**src/rtl/mem_fetch_seq.sv**
```systemverilog
// mem_fetch_seq: walks word addresses of a combinational ROM, samples each
// word in the cycle its address is presented, and hands {address, word}
// pairs to a downstream consumer over a valid/ready handshake.
module mem_fetch_seq #(
  parameter int DEPTH      = 10,
  parameter int START_ADDR = 0,
  parameter int DATA_W     = 32
) (
  input  logic              clk,
  input  logic              rst,
  input  logic              start,
  input  logic              stop,
  input  logic              jump_en,
  input  logic [31:0]       jump_addr,
  output logic [31:0]       mem_addr,
  input  logic [DATA_W-1:0] mem_data,
  output logic [DATA_W-1:0] out_data,
  output logic [31:0]       out_addr,
  output logic              out_valid,
  input  logic              out_ready,
  output logic              busy,
  output logic              wrap,
  output logic              addr_err
);

  typedef enum logic [1:0] {
    IDLE  = 2'd0,
    RUN   = 2'd1,
    DRAIN = 2'd2
  } state_t;

  localparam logic [31:0] DEPTH_U = 32'(DEPTH);
  localparam logic [31:0] LAST    = 32'(DEPTH - 1);
  localparam logic [31:0] START_U = 32'(START_ADDR);

  state_t      state;
  logic [31:0] pc;
  logic        xfer;
  logic        cap;

  // Handshake and capture qualifiers derived from the current registers.
  always_comb begin
    xfer = out_valid && out_ready;
    cap  = (state == RUN) && !jump_en && (!out_valid || out_ready);
  end

  // The ROM is always addressed by the PC; busy mirrors the state register.
  always_comb begin
    mem_addr = pc;
    busy     = (state != IDLE);
  end

  // Single state machine: capture path, PC sequencing, jumps and state moves.
  always_ff @(posedge clk) begin
    if (rst) begin
      state     <= IDLE;
      pc        <= START_U;
      out_valid <= 1'b0;
      out_data  <= '0;
      out_addr  <= '0;
      wrap      <= 1'b0;
      addr_err  <= 1'b0;
    end else begin
      wrap <= 1'b0;
      if (xfer) begin
        out_valid <= 1'b0;
      end
      if (cap) begin
        out_data  <= mem_data;
        out_addr  <= pc;
        out_valid <= 1'b1;
        if (pc == LAST) begin
          pc   <= '0;
          wrap <= 1'b1;
        end else begin
          pc <= pc + 32'd1;
        end
      end
      case (state)
        IDLE: begin
          if (start) begin
            state    <= RUN;
            pc       <= START_U;
            addr_err <= 1'b0;
          end
        end
        RUN: begin
          if (jump_en) begin
            if (jump_addr < DEPTH_U) begin
              pc <= jump_addr;
            end else begin
              addr_err <= 1'b1;
            end
          end
          if (stop) begin
            state <= DRAIN;
          end
        end
        DRAIN: begin
          if (!out_valid || out_ready) begin
            state <= IDLE;
          end
        end
        default: begin
          state <= IDLE;
        end
      endcase
    end
  end

endmodule

```
**config.mk**
```make
export PLATFORM = ihp-sg13g2
export DESIGN_NAME = mem_fetch_seq
export DESIGN_NICKNAME = d
export VERILOG_FILES = /design/src/rtl/mem_fetch_seq.sv
export SDC_FILE = /design/constraint.sdc
export NUM_CORES = 1
export LEC_CHECK = 0
export BUFFER_PORTS_ARGS = -buffer_cell sg13g2_buf_2
export CORE_MARGIN = 20
export CORE_UTILIZATION = 28
export CTS_BUF_LIST = sg13g2_buf_8
export CTS_CLUSTER_DIAMETER = 200
export DETAILED_ROUTE_END_ITERATION = 10
export PLACE_DENSITY_LB_ADDON = 0.2
export SETUP_SLACK_MARGIN = 0.5
export SLEW_MARGIN = 20
export SYNTH_ARGS = -nofsm -noshare
export SYNTH_HDL_FRONTEND = slang
export SYNTH_SLANG_ARGS = --single-unit
```
**constraint.sdc**
```tcl
create_clock -name clk -period 2.4 [get_ports clk]
set_clock_uncertainty 0.05 [all_clocks]
set_input_delay 0.12 -clock clk [delete_from_list [all_inputs] [get_ports clk]]
set_output_delay 0.12 -clock clk [all_outputs]
set_load 0.005 [all_outputs]
```
### Word level (Yosys, flattened, before mapping)

Cells that the tools add are included.

| word-level totals | value |
|---|---|
| register bits | 101 |
| bits in latches | 0 |
| memory bits (writable) | 0 |
| bits in read-only memories | 0 |
| input port bits | 70 |
| output and inout bits | 100 |
| logic and storage cells | 48 |
| memories | 0 |

| cells by class | value |
|---|---|
| $add $sub $neg | 1 |
| multipliers | 0 |
| div/mod/pow operators | 0 |
| order comparisons | 1 |
| eq/ne operators | 8 |
| shifts and indexed selects | 0 |
| mux-type cells | 17 |
| bitwise gates (word level) | 1 |
| reductions and logical operators | 13 |

Operators by type and width:

| kind | number |
|---|---|
| $mux 32 | 5 |
| $pmux 32 s2 | 1 |
| $add 32x1->32 const B | 1 |
| $eq 32x4->1 const B | 1 |
| $lt 32x4->1 const B | 1 |
| $ne 2x2->1 const B | 5 |
| $mux 1 | 6 |
| $mux 2 | 3 |
| $pmux 2 s3 | 1 |
| $reduce_bool 2->1 | 3 |
| $reduce_and 4->1 | 1 |
| $logic_and 1x1->1 | 3 |
| $reduce_and 3->1 | 1 |
| $eq 2x1->1 const B | 1 |
| $eq 2x2->1 const B | 1 |
| $logic_not 1->1 | 2 |
| $logic_not 2->1 | 1 |
| $pmux 1 s2 | 1 |
| $reduce_or 2->1 | 1 |
| $logic_or 1x1->1 | 1 |
| $not 1->1 | 1 |

### Longest topological paths before layout

Gate-level depths: netlist of the first run.

| depth | value |
|---|---|
| word-level depth | 7 |
| gate-level depth with buffers | 8 |
| gate-level depth less buffers | 5 |

### Worst setup path before layout of the first run

No wires, ideal clock.

| timing path | value |
|---|---|
| path kind | reg2reg |
| from | register pc[2] (netlist: mem_addr[2]) |
| to | register pc[28] (netlist: mem_addr[28]) |
| library setup time | 123 ps |
| data arrival time | 1130 ps |
| slack | 1097 ps |
| stages on the path, launching flop included | 9 |
| buffers on the path | 3 |
| cells stage by stage | dfrbpq_1 buf_8 and4_1 buf_4 nand4_1 or4_1 buf_1 or3_1 a21oi_1 |

| between the ends | value |
|---|---|
| word-level cells in the longest chain between the ends | 6 |
| elaborated cells between the ends (all ways) | 8 |
| those cells by class | add/sub (1); eq/ne (1); mux (6) |

RTL lines:

| what | RTL line | RTL |
|---|---|---|
| from (decl) | 37 | `logic [31:0] pc;` |
| from (signal assigned) | 76 | `pc <= pc + 32'd1;` |
| from (signal assigned) | 90 | `pc <= jump_addr;` |
| $add 32x1->32 or $eq 32x4->1 (tied branches) | 76, 72 |  |
| $mux 32 * | 72 | `if (pc == LAST) begin` |
| $mux 32 * | 68 | `if (cap) begin` |
| $mux 32 | 89 | `if (jump_addr < DEPTH_U) begin` |
| $mux 32 | 88 | `if (jump_en) begin` |
| $pmux 32 s2 * | 79 | `case (state)` |

Mark *: on every way between the ends. The rest lies on a longest branch, timed or not.
A chain may end at the register's enable or synchronous reset.

### Final worst setup path of the first run

| timing path | value |
|---|---|
| from | register state[0] |
| to | register pc[26] (netlist: mem_addr[26]) |

| between the ends | value |
|---|---|
| word-level cells in the longest chain between the ends | 7 |
| elaborated cells between the ends (all ways) | 9 |
| those cells by class | eq/ne (1); mux (5); reduce/logical (3) |

RTL lines:

| what | RTL line | RTL |
|---|---|---|
| from (decl) | 36 | `state_t state;` |
| from (signal assigned) | 56 | `state <= IDLE;` |
| from (signal assigned) | 82 | `state <= RUN;` |
| from (signal assigned) | 96 | `state <= DRAIN;` |
| $eq 2x1->1 | 44, 79 |  |
| $logic_and 1x1->1 (2 in series) | 44 | `cap = (state == RUN) && !jump_en && (!out_valid \|\| out_ready);` |
| $mux 32 | 68 |  |
| $mux 32 | 89 |  |
| $mux 32 | 88 |  |
| $pmux 32 s2 * | 79 |  |

Marked as above.

==> results of run 1 <==
-- power by group through the flow --
stage	Clock [W]	Combinational (W)	Sequential, W
6_report	0.000966	0.000189	0.00232
5_1_grt	0.00107	0.000212	0.00232
4_1_cts	0.00101	0.000190	0.00232
3_5_place_dp	0	0.000167	0.00234
3_3_place_gp	0	0.000168	0.00234
2_1_floorplan	0	0.0000801	0.00234
-- Yosys cell counts, drive strengths merged --
master and instances:
nor2b 3, nand3b 5, nor4 20, nand4 18, nor3 2, nand2 136, buf 46, a22oi 1
nor2 26, xor2 13, a21o 1, o21ai 17, and3 4, nand2b 3, tiehi 1, inv 8
a21oi 81, or4 5, nand3 14, or3 11, or2 1, and4 2, xnor2 5, and2 6
dfrbpq 101
-- what timing repair did --
| item | CTS | global route |
|---|---|---|
| hold buffers | 22 | 1 |
| setup endpoints to repair | 0 | 0 |
| endpoints found under the hold margin | 22 | 1 |
-- stage by stage --
step	hold WS (ps)	setup WS [ps]	power (W)	cells
after floorplan	176	1100	0.00242	630
after global placement	229	694	0.00251	797
after detailed placement	234	680	0.00251	797
after CTS	0.778	723	0.00351	847
after global routing	1.92	551	0.00359	848
final	12.8	743	0.00347	848
-- cell type report --
cell class / count / area [sq um] / area share
clock inverters: 11 / 59.9 / 0.00505
multi-input cells: 374 / 3410 / 0.288
flip-flops and latches: 101 / 4950 / 0.417
inverters: 8 / 43.5 / 0.00367
clock buffers: 17 / 401 / 0.0338
tie cells: 101 / 733 / 0.0618
repair buffers: 236 / 2260 / 0.190
-- flip-flops by register name, indices dropped and copies added (netlist names) --
| signal | cells |
|---|---|
| addr_err | 1 |
| state | 2 |
| wrap | 1 |
| out_valid | 1 |
| out_addr | 32 |
| out_data | 32 |
| mem_addr | 32 |
-- logic make-up (layout without fill, tap and decap cells) --
logic type,Yosys count,after routing,share of synthesized area
AND/OR/NAND/NOR,256,256,0.251
flip-flops,101,101,0.557
AO/OA/AOI/OAI,100,100,0.104
buffers and inverters,54,272,0.0576
XOR/XNOR,18,18,0.0294
other,1,101,0.000817
-- metal layers --
metal   global-route usage  part of all wire  up-vias
Metal1                   -                 -     2411
Metal2               0.151              0.53     1956
Metal3               0.100              0.45       73
Metal4                   0             0.012        5
Metal5                   0            0.0011        -
-- path summary, 6_finish.rpt --
kind,from,endpoint,slack (ps),depth (start not counted)
hold reg to reg,addr_err,addr_err,240,2
setup / recovery,state[0],mem_addr[26],740,7
hold / removal,mem_data[12],out_data[12],10,3
setup reg to reg,state[0],mem_addr[26],740,7
-- critical path, cell delays in order (launching register included) --
cell and delay, ps:
dfrbpq_1 220, nor2b_1 220, nand2_1 120, nor4_2 220, nand2b_1 230, buf_1 210
buf_1 200, a21oi_1 60
==> flow_metrics.tcl, run 1 <==
set metrics [dict create \
    wl_metal2_mm 11.7 \
    status "complete, but fails checks" \
    hpwl_mm 17.5 \
    first_iter_violations 160 \
    ir_drop_uv 3950 \
    setup_tns_ps 0 \
    finalWeightedCongestion 0.537 \
    fp.dieArea_sq_um 47600 \
    area_growth_pct 33.5 \
    cts.path.max_buffers 2 \
    synth.area.top_cells "dfrbpq_1 56%, nand2_1 11%, a21oi_1 8.1%" \
    syn_area_sq_um 8880 \
    synth_top_area_cell "dfrbpq_1" \
    worstPathArrival_ps 1720 \
    drt.antenna.violating_nets 0 \
    synth-seq-cells 101 \
    cts_setup_buffers 0 \
    worstPathRequired_ps 2460 \
    placeableCoreArea_sq_um 30900 \
    dr.pass1.iters 4 \
    nFillCells 1996 \
    detail_route.wl_per_cell_um 25.9 \
    taps 0 \
    hold_violations 0 \
    p_leak_nw 1240 \
    clock_latency_ps 230 \
    critPathCaptureType "flip-flop" \
    pin_count 170 \
    clkTransAtPathRegs_ps 30 \
    io_buffers 169 \
    cp_max_fo 8 \
    placed_area_sq_um 11000 \
    final.period_utilization 0.690 \
    mostFrequentLayoutCells "177 x buf_2, 136 x nand2_1, 101 x dfrbpq_1, 101 x tiehi, 79 x a21oi_1" \
    final_cell_area_sq_um 11900 \
    final_common_cell "buf_2" \
    worst_slew_pin_slew_ps 455 \
    post_cts_resized 0 \
    htreeDepth 4 \
    fin_util 0.384 \
    grt_max_degree 17 \
    rows 46 \
    cts_sinks 101 \
    failed_checks "max-fanout violations" \
    antenna_cells 0 \
    ys_seq_area_frac 0.557 \
    p_comb_frac 0.054 \
    finalCriticalPeriod_ps 1660 \
    start_kind "flip-flop" \
    grt_pass1_wl_mm 32.5 \
    syn_inst 530 \
    path_class "reg -> reg" \
    cts_tree "built" \
    p_int_w 0.00293 \
    cts-buffers-inserted 17 \
    grt.overflow.total 0 \
    initial_core_util 0.288 \
    metal4WireLength_um 270 \
    seqPwrFrac 0.667 \
    p_sw_w 0.000545 \
    max_cap_viol_count 0 \
    clock_power_share 0.278 \
    drt-total-wl_mm 21.9 \
    slew_viol_final 0 \
    die_h_um 218 \
    avgSynthCellArea_sq_um 16.8 \
    sw_frac_of_total 0.157 \
    synth_top_area_frac 0.557 \
    wl_metal3_mm 9.91 \
    vias 4445 \
    die-width_um 218 \
    drive_gt1_frac 0.236 \
    antenna_found_initial 0 \
    slew_headroom 0.819 \
    synth.distinct_cells 30 \
    power.density_nw_per_um2 293 \
    grt_usage 0.0614 \
    finalSetupViolations 0 \
    hold_path_class "in -> reg" \
    rsz0062_at_grt "false" \
    nets 909 \
    drc 0 \
    drv_fanout 1 \
    cts_root_buf "buf_8" \
    viasPerCell 5.24 \
    fmax_mhz 604 \
    yosysWarningCount 1 \
    grt_pass1_vias 4454 \
]
Power figures use the tool's default switching activity.
==> inputs of run 2 (changes only) <==
--- a/config.mk
+++ b/config.mk
@@ -5,6 +5,7 @@
 export SDC_FILE = /design/constraint.sdc
 export NUM_CORES = 1
 export LEC_CHECK = 0
+export ABC_AREA = 1
 export BUFFER_PORTS_ARGS = -buffer_cell sg13g2_buf_2
 export CORE_MARGIN = 20
 export CORE_UTILIZATION = 28
==> constraint.sdc (replaced) <==
create_clock -name clk -period 1.7 [get_ports clk]
set_clock_uncertainty 0.05 [all_clocks]
set_input_delay 0.085 -clock clk [delete_from_list [all_inputs] [get_ports clk]]
set_output_delay 0.085 -clock clk [all_outputs]
set_load 0.005 [all_outputs]
==> flow_metrics.tcl, run 2 <==
set metrics [dict create \
    synth_top_area_frac 0.608 \
    critPathCaptureType "flip-flop" \
    synth_most_common_cell "dfrbpq_1" \
    grt.overflow.total 0 \
    syn_inst 488 \
    grt_usage 0.0645 \
    grt_pass1_vias 4673 \
    final_cell_area_sq_um 12600 \
    critPathBufInv 18 \
    io_buffers 169 \
    start_kind "flip-flop" \
    synth_common_cells "101 x dfrbpq_1, 81 x inv_1, 73 x a21oi_1" \
    cp_max_fo 2 \
    synth.distinct_cells 26 \
    finalWeightedCongestion 0.559 \
    ys.flop_type "dfrbpq_1" \
    metal2_usage 0.159 \
    p_int_w 0.00428 \
    cp_slowest_stage_delay_ps 190 \
    drive_gt1_frac 0.305 \
    avgSynthCellArea_sq_um 16.7 \
    grt_max_degree 17 \
    hpwl_mm 16.8 \
    status "complete, but fails checks" \
    setup_slack_ps -779 \
    clkTransAtPathRegs_ps 30 \
    antenna_found_initial 0 \
    p_sw_w 0.000841 \
    max_cap_viol_count 0 \
    die_h_um 210 \
    initial_core_util 0.288 \
    path_class "reg -> reg" \
    die-width_um 210 \
    drc 0 \
    synth.area.top_cells "dfrbpq_1 61%, a21oi_1 8.1%, o21ai_1 7.6%" \
    drt-total-wl_mm 21.7 \
    slew_viol_final 0 \
    synth-seq-cells 101 \
    cts-buffers-inserted 17 \
    p_comb_frac 0.075 \
    clock_latency_ps 240 \
    critPathSlowestCell "dfrbpq_2" \
    crit_top_cell "buf_1" \
    rows 44 \
    metal3_usage 0.105 \
    finalNonFillerCells 926 \
    holdWs_ps 20.0 \
    finalCriticalPeriod_ps 2480 \
    busiest_layer "Metal2" \
    clock_power_share 0.269 \
    detail_route.wl_per_cell_um 23.4 \
    cts_tree "built" \
    dr.pass1.iters 4 \
    grt_pass1_wl_mm 32.2 \
    failed_checks "max-fanout violations, negative setup slack" \
    fp.dieArea_sq_um 44300 \
    ys_seq_area_frac 0.608 \
    hold_violations 0 \
    p_leak_nw 1040 \
    antenna_cells 0 \
    drv_fanout 1 \
    sw_frac_of_total 0.164 \
    placed_area_sq_um 10900 \
    slew_headroom 0.922 \
    rsz0062_at_grt "true" \
    viasPerCell 4.85 \
    area_growth_pct 55.3 \
    grtUsagemetal4 0 \
    hold_path_class "in -> reg" \
    placeableCoreArea_sq_um 28300 \
    fmax_mhz 403 \
    taps 0 \
    pin_count 170 \
    worstPathArrival_ps 2540 \
    ir_drop_uv 4380 \
    first_iter_violations 187 \
    seqPwrFrac 0.656 \
    final.period_utilization 1.46 \
    path_delay_family "buffers and inverters" \
    cts_root_buf "buf_8" \
    worst_slew_pin_slew_ps 195 \
    cts_sinks 101 \
    mostFrequentLayoutCells "187 x buf_2, 101 x tiehi, 98 x dfrbpq_1, 92 x buf_1, 86 x inv_1" \
    yosysWarningCount 1 \
    drt.antenna.violating_nets 0 \
    syn_area_sq_um 8140 \
    finalSetupViolations 21 \
    worstPathRequired_ps 1760 \
    vias 4490 \
    cts.path.max_buffers 2 \
    final_common_cell "buf_2" \
    power.density_nw_per_um2 405 \
    synth_top_area_cell "dfrbpq_1" \
    htreeDepth 4 \
    nets 983 \
    placed_cells 818 \
]
-- run 2: changes by cell type after synthesis, sizes merged, moves of 12 or more --
cell,before,now
nand2,136,22
nor3,2,33
xor2,13,1
o21ai,17,68
inv,8,82
nor2,26,42
buf,46,24
-- run 2: cell type report --
cell class / instances / area (sq um)
clock buffer: 17 / 401
sequential: 101 / 4950
timing repair buffer: 330 / 3250
multi-input combinational: 280 / 2730
tie: 101 / 733
clock inverter: 15 / 81.6
inverter: 82 / 488
fill: 1750 / 15600
-- run 2: logic make-up after synthesis --
group           Yosys count  synth area share
flops                   101             0.608
simple gates            137             0.153
compound gates          141             0.157
other cells               1          0.000892
xor+xnor                  2           0.00357
buf+inv                 106            0.0769
-- run 2: worst register-to-register path, stage by stage (launching register included) --
cell and delay [ps]:
dfrbpq_2 190, inv_4 30, nor3_2 70, nand4_1 110, buf_2 110, nor3_2 90, nand4_1 100, buf_2 110
nor3_2 80, nand4_1 180, buf_1 120, buf_1 70, buf_1 60, buf_1 70, buf_1 70, buf_1 60
buf_1 60, buf_1 60, buf_1 60, buf_1 70, buf_1 70, buf_1 70, buf_1 80, buf_1 70
buf_2 80, nor2_2 60, nor2_1 50, nor3_2 60
-- run 2: timing repair --
item | CTS | global route
setup buffers | 26 | 20
hold endpoints to repair | 29 | 1
setup endpoints to repair | 72 | 66
hold buffers | 29 | 1
pin swaps | 12 | 14
gates resized for setup | 54 | 40
-- run 2: metal layers --
| layer | wire (um) | vias to the layer above |
|---|---|---|
| Metal1 | - | 2473 |
| Metal2 | 11800 | 1946 |
| Metal3 | 9480 | 71 |
| Metal4 | 457 | 0 |
| Metal5 | 0 | - |
-- run 2: stage by stage --
step | power (W) | TNS (ps) | setup slack [ps] | util
3_5_place_dp | 0.00371 | -7650 | -714 | 0.385
2_1_floorplan | 0.00352 | -7510 | -796 | -
4_1_cts | 0.00517 | -7880 | -698 | 0.434
5_1_grt | 0.00532 | -15390 | -975 | 0.447
3_3_place_gp | 0.00370 | -7050 | -660 | 0.385
6_report | 0.00512 | -11330 | -779 | 0.447
-- run 2: worst paths after layout --
check          startpoint            to  slack [ps]  depth (start not counted)
max              state[0]  mem_addr[13]        -780                         27
min          mem_data[31]  out_data[31]          20                          3
max reg2reg      state[0]  mem_addr[13]        -780                         27
min reg2reg  out_addr[25]  out_addr[25]         240                          2
-- run 2: power by group through the flow --
stage          Combinational, W  Sequential, W  Clock, W
2_1_floorplan          0.000134        0.00339         0
3_3_place_gp           0.000312        0.00339         0
3_5_place_dp           0.000315        0.00339         0
4_1_cts                0.000370        0.00336   0.00144
5_1_grt                0.000427        0.00336   0.00153
6_report               0.000384        0.00336   0.00138
==> inputs of run 3 (changes only) <==
--- a/config.mk
+++ b/config.mk
@@ -9,7 +9,6 @@
 export BUFFER_PORTS_ARGS = -buffer_cell sg13g2_buf_2
 export CORE_MARGIN = 20
 export CORE_UTILIZATION = 28
-export CTS_BUF_LIST = sg13g2_buf_8
 export CTS_CLUSTER_DIAMETER = 200
 export DETAILED_ROUTE_END_ITERATION = 10
 export PLACE_DENSITY_LB_ADDON = 0.2
==> flow_metrics.tcl, run 3 (synthesis results as in run 2) <==
set metrics [dict create \
    min_to "out_data[19]" \
    r2r_setup_slack_ps -800 \
    start_kind "flip-flop" \
    antenna_cells 0 \
    finalNonFillerCells 942 \
    area_growth_pct 64.1 \
    reg2regPathDepth 27 \
    fp.dieArea_sq_um 44300 \
    hold_path_class "in -> reg" \
    htreeDepth 4 \
    nets 999 \
    grt.overflow.total 0 \
    initial_core_util 0.288 \
    slew_viol_final 0 \
    cts_tree "built" \
    cts_sinks 101 \
    grt_usage 0.0655 \
    p_total_w 0.00597 \
    final.period_utilization 1.47 \
    startpoint "state[0]" \
    finalCriticalPeriod_ps 2500 \
    die-width_um 210 \
    clock_latency_ps 300 \
    rows 44 \
    worst_slew_pin_slew_ps 196 \
    clkTransAtPathRegs_ps 30 \
    detail_route.wl_per_cell_um 23.6 \
    max_cap_viol_count 0 \
    finalSetupViolations 21 \
    path_class "reg -> reg" \
    crit_top_cell "buf_1" \
    cts_root_buf "buf_8" \
    dr.pass1.iters 4 \
    io_buffers 169 \
    ir_drop_uv 5360 \
    slew_headroom 0.922 \
    failed_checks "max-fanout violations, negative setup slack" \
    critPathCaptureType "flip-flop" \
    cp_slowest_stage_delay_ps 190 \
    critPathBufInv 18 \
    path_delay_family "buffers and inverters" \
    placed_area_sq_um 10900 \
    viasPerCell 4.83 \
    taps 0 \
    placeableCoreArea_sq_um 28300 \
    hpwl_mm 16.8 \
    die_h_um 210 \
    final_cell_area_sq_um 13400 \
    mostFrequentLayoutCells "187 x buf_2, 101 x tiehi, 101 x buf_1, 98 x dfrbpq_1, 79 x inv_1" \
    setup_slack_ps -795 \
    r2r_end "mem_addr[13]" \
    dpl_worst_slack_ps -714 \
    drive_gt1_frac 0.314 \
    hold_start "rst" \
    grt_pass1_vias 4742 \
    power.density_nw_per_um2 447 \
    drv_fanout 1 \
    grt_pass1_wl_mm 32.9 \
    first_iter_violations 228 \
    worstPathRequired_ps 1820 \
    finalWeightedCongestion 0.559 \
    rsz0062_at_grt "true" \
    grt_max_degree 17 \
    cts-buffers-inserted 17 \
    timing.rr.start "state[0]" \
    p_leak_nw 1020 \
    cp_max_fo 2 \
    final_common_cell "buf_2" \
    drt.antenna.violating_nets 0 \
    drt-total-wl_mm 22.2 \
    status "complete, but fails checks" \
    fmax_mhz 401 \
    drc 0 \
    antenna_found_initial 0 \
    vias 4553 \
    worstPathArrival_ps 2620 \
    placed_cells 818 \
    critPathSlowestCell "dfrbpq_2" \
    hold_violations 0 \
    cts.path.max_buffers 2 \
    holdPathStages 4 \
    pin_count 170 \
]
run 3: cell count changes in the layout (fill, tap and decap cells not counted), sizes merged:
cell,previous run,this run
buf,317,330
dlygate4sd3,30,37
inv,97,93
run 3: worst reg2reg max path: cells and delay by family (launching register included):
| kind | cells | stage delay [ps] |
|---|---|---|
| flops | 1 | 190 |
| buf+inv | 18 | 1290 |
| simple gates | 9 | 820 |
run 3: final cells by class:
class,instances,area [sq um]
Clock buffer,21,778
Clock inverter,11,59.9
Inverter,82,497
Fill cell,1703,14900
Multi-Input combinational cell,280,2770
Tie cell,101,733
Sequential cell,101,4950
Timing Repair Buffer,346,3560
run 3: how the worst max path moves through the flow:
stage                   endpoint  slack, ps  cells after the start
global placement    mem_addr[31]       -660                     19
global route        mem_addr[13]       -980                     27
floorplan           mem_addr[31]       -800                     17
finish              mem_addr[13]       -800                     27
detailed placement  mem_addr[31]       -710                     19
CTS                 mem_addr[31]       -710                     19
run 3: repair_timing:
action / in CTS / in global routing
gates cloned: 0 / 0
endpoints found under the setup margin: 72 / 63
resized for setup: 57 / 65
hold buffers: 37 / 0
endpoints found under the hold margin: 38 / 0
pin swaps: 13 / 18
setup buffers: 29 / 26
run 3: power breakdown:
group          switching (W)  total [W]  internal (W)
clock network       0.000730    0.00219       0.00145
logic               0.000199   0.000417      0.000218
registers          0.0000297    0.00336       0.00333
total               0.000959    0.00597       0.00501
run 3: per-layer routing:
layer / wire length, um / vias up / GRT usage
Metal4: 244 / 0 / 0
Metal1: - / 2509 / -
Metal5: 0 / - / 0
Metal2: 12400 / 1987 / 0.163
Metal3: 9600 / 57 / 0.106
run 3: metrics by stage:
step / hold WS [ps] / setup TNS [ps] / utilization
after global placement: 215 / -7050 / 0.385
final: 31.5 / -11090 / 0.472
after floorplan: 138 / -7510 / -
after detailed placement: 225 / -7650 / 0.385
after global routing: 30.3 / -15380 / 0.472
after CTS: 15.1 / -8350 / 0.452
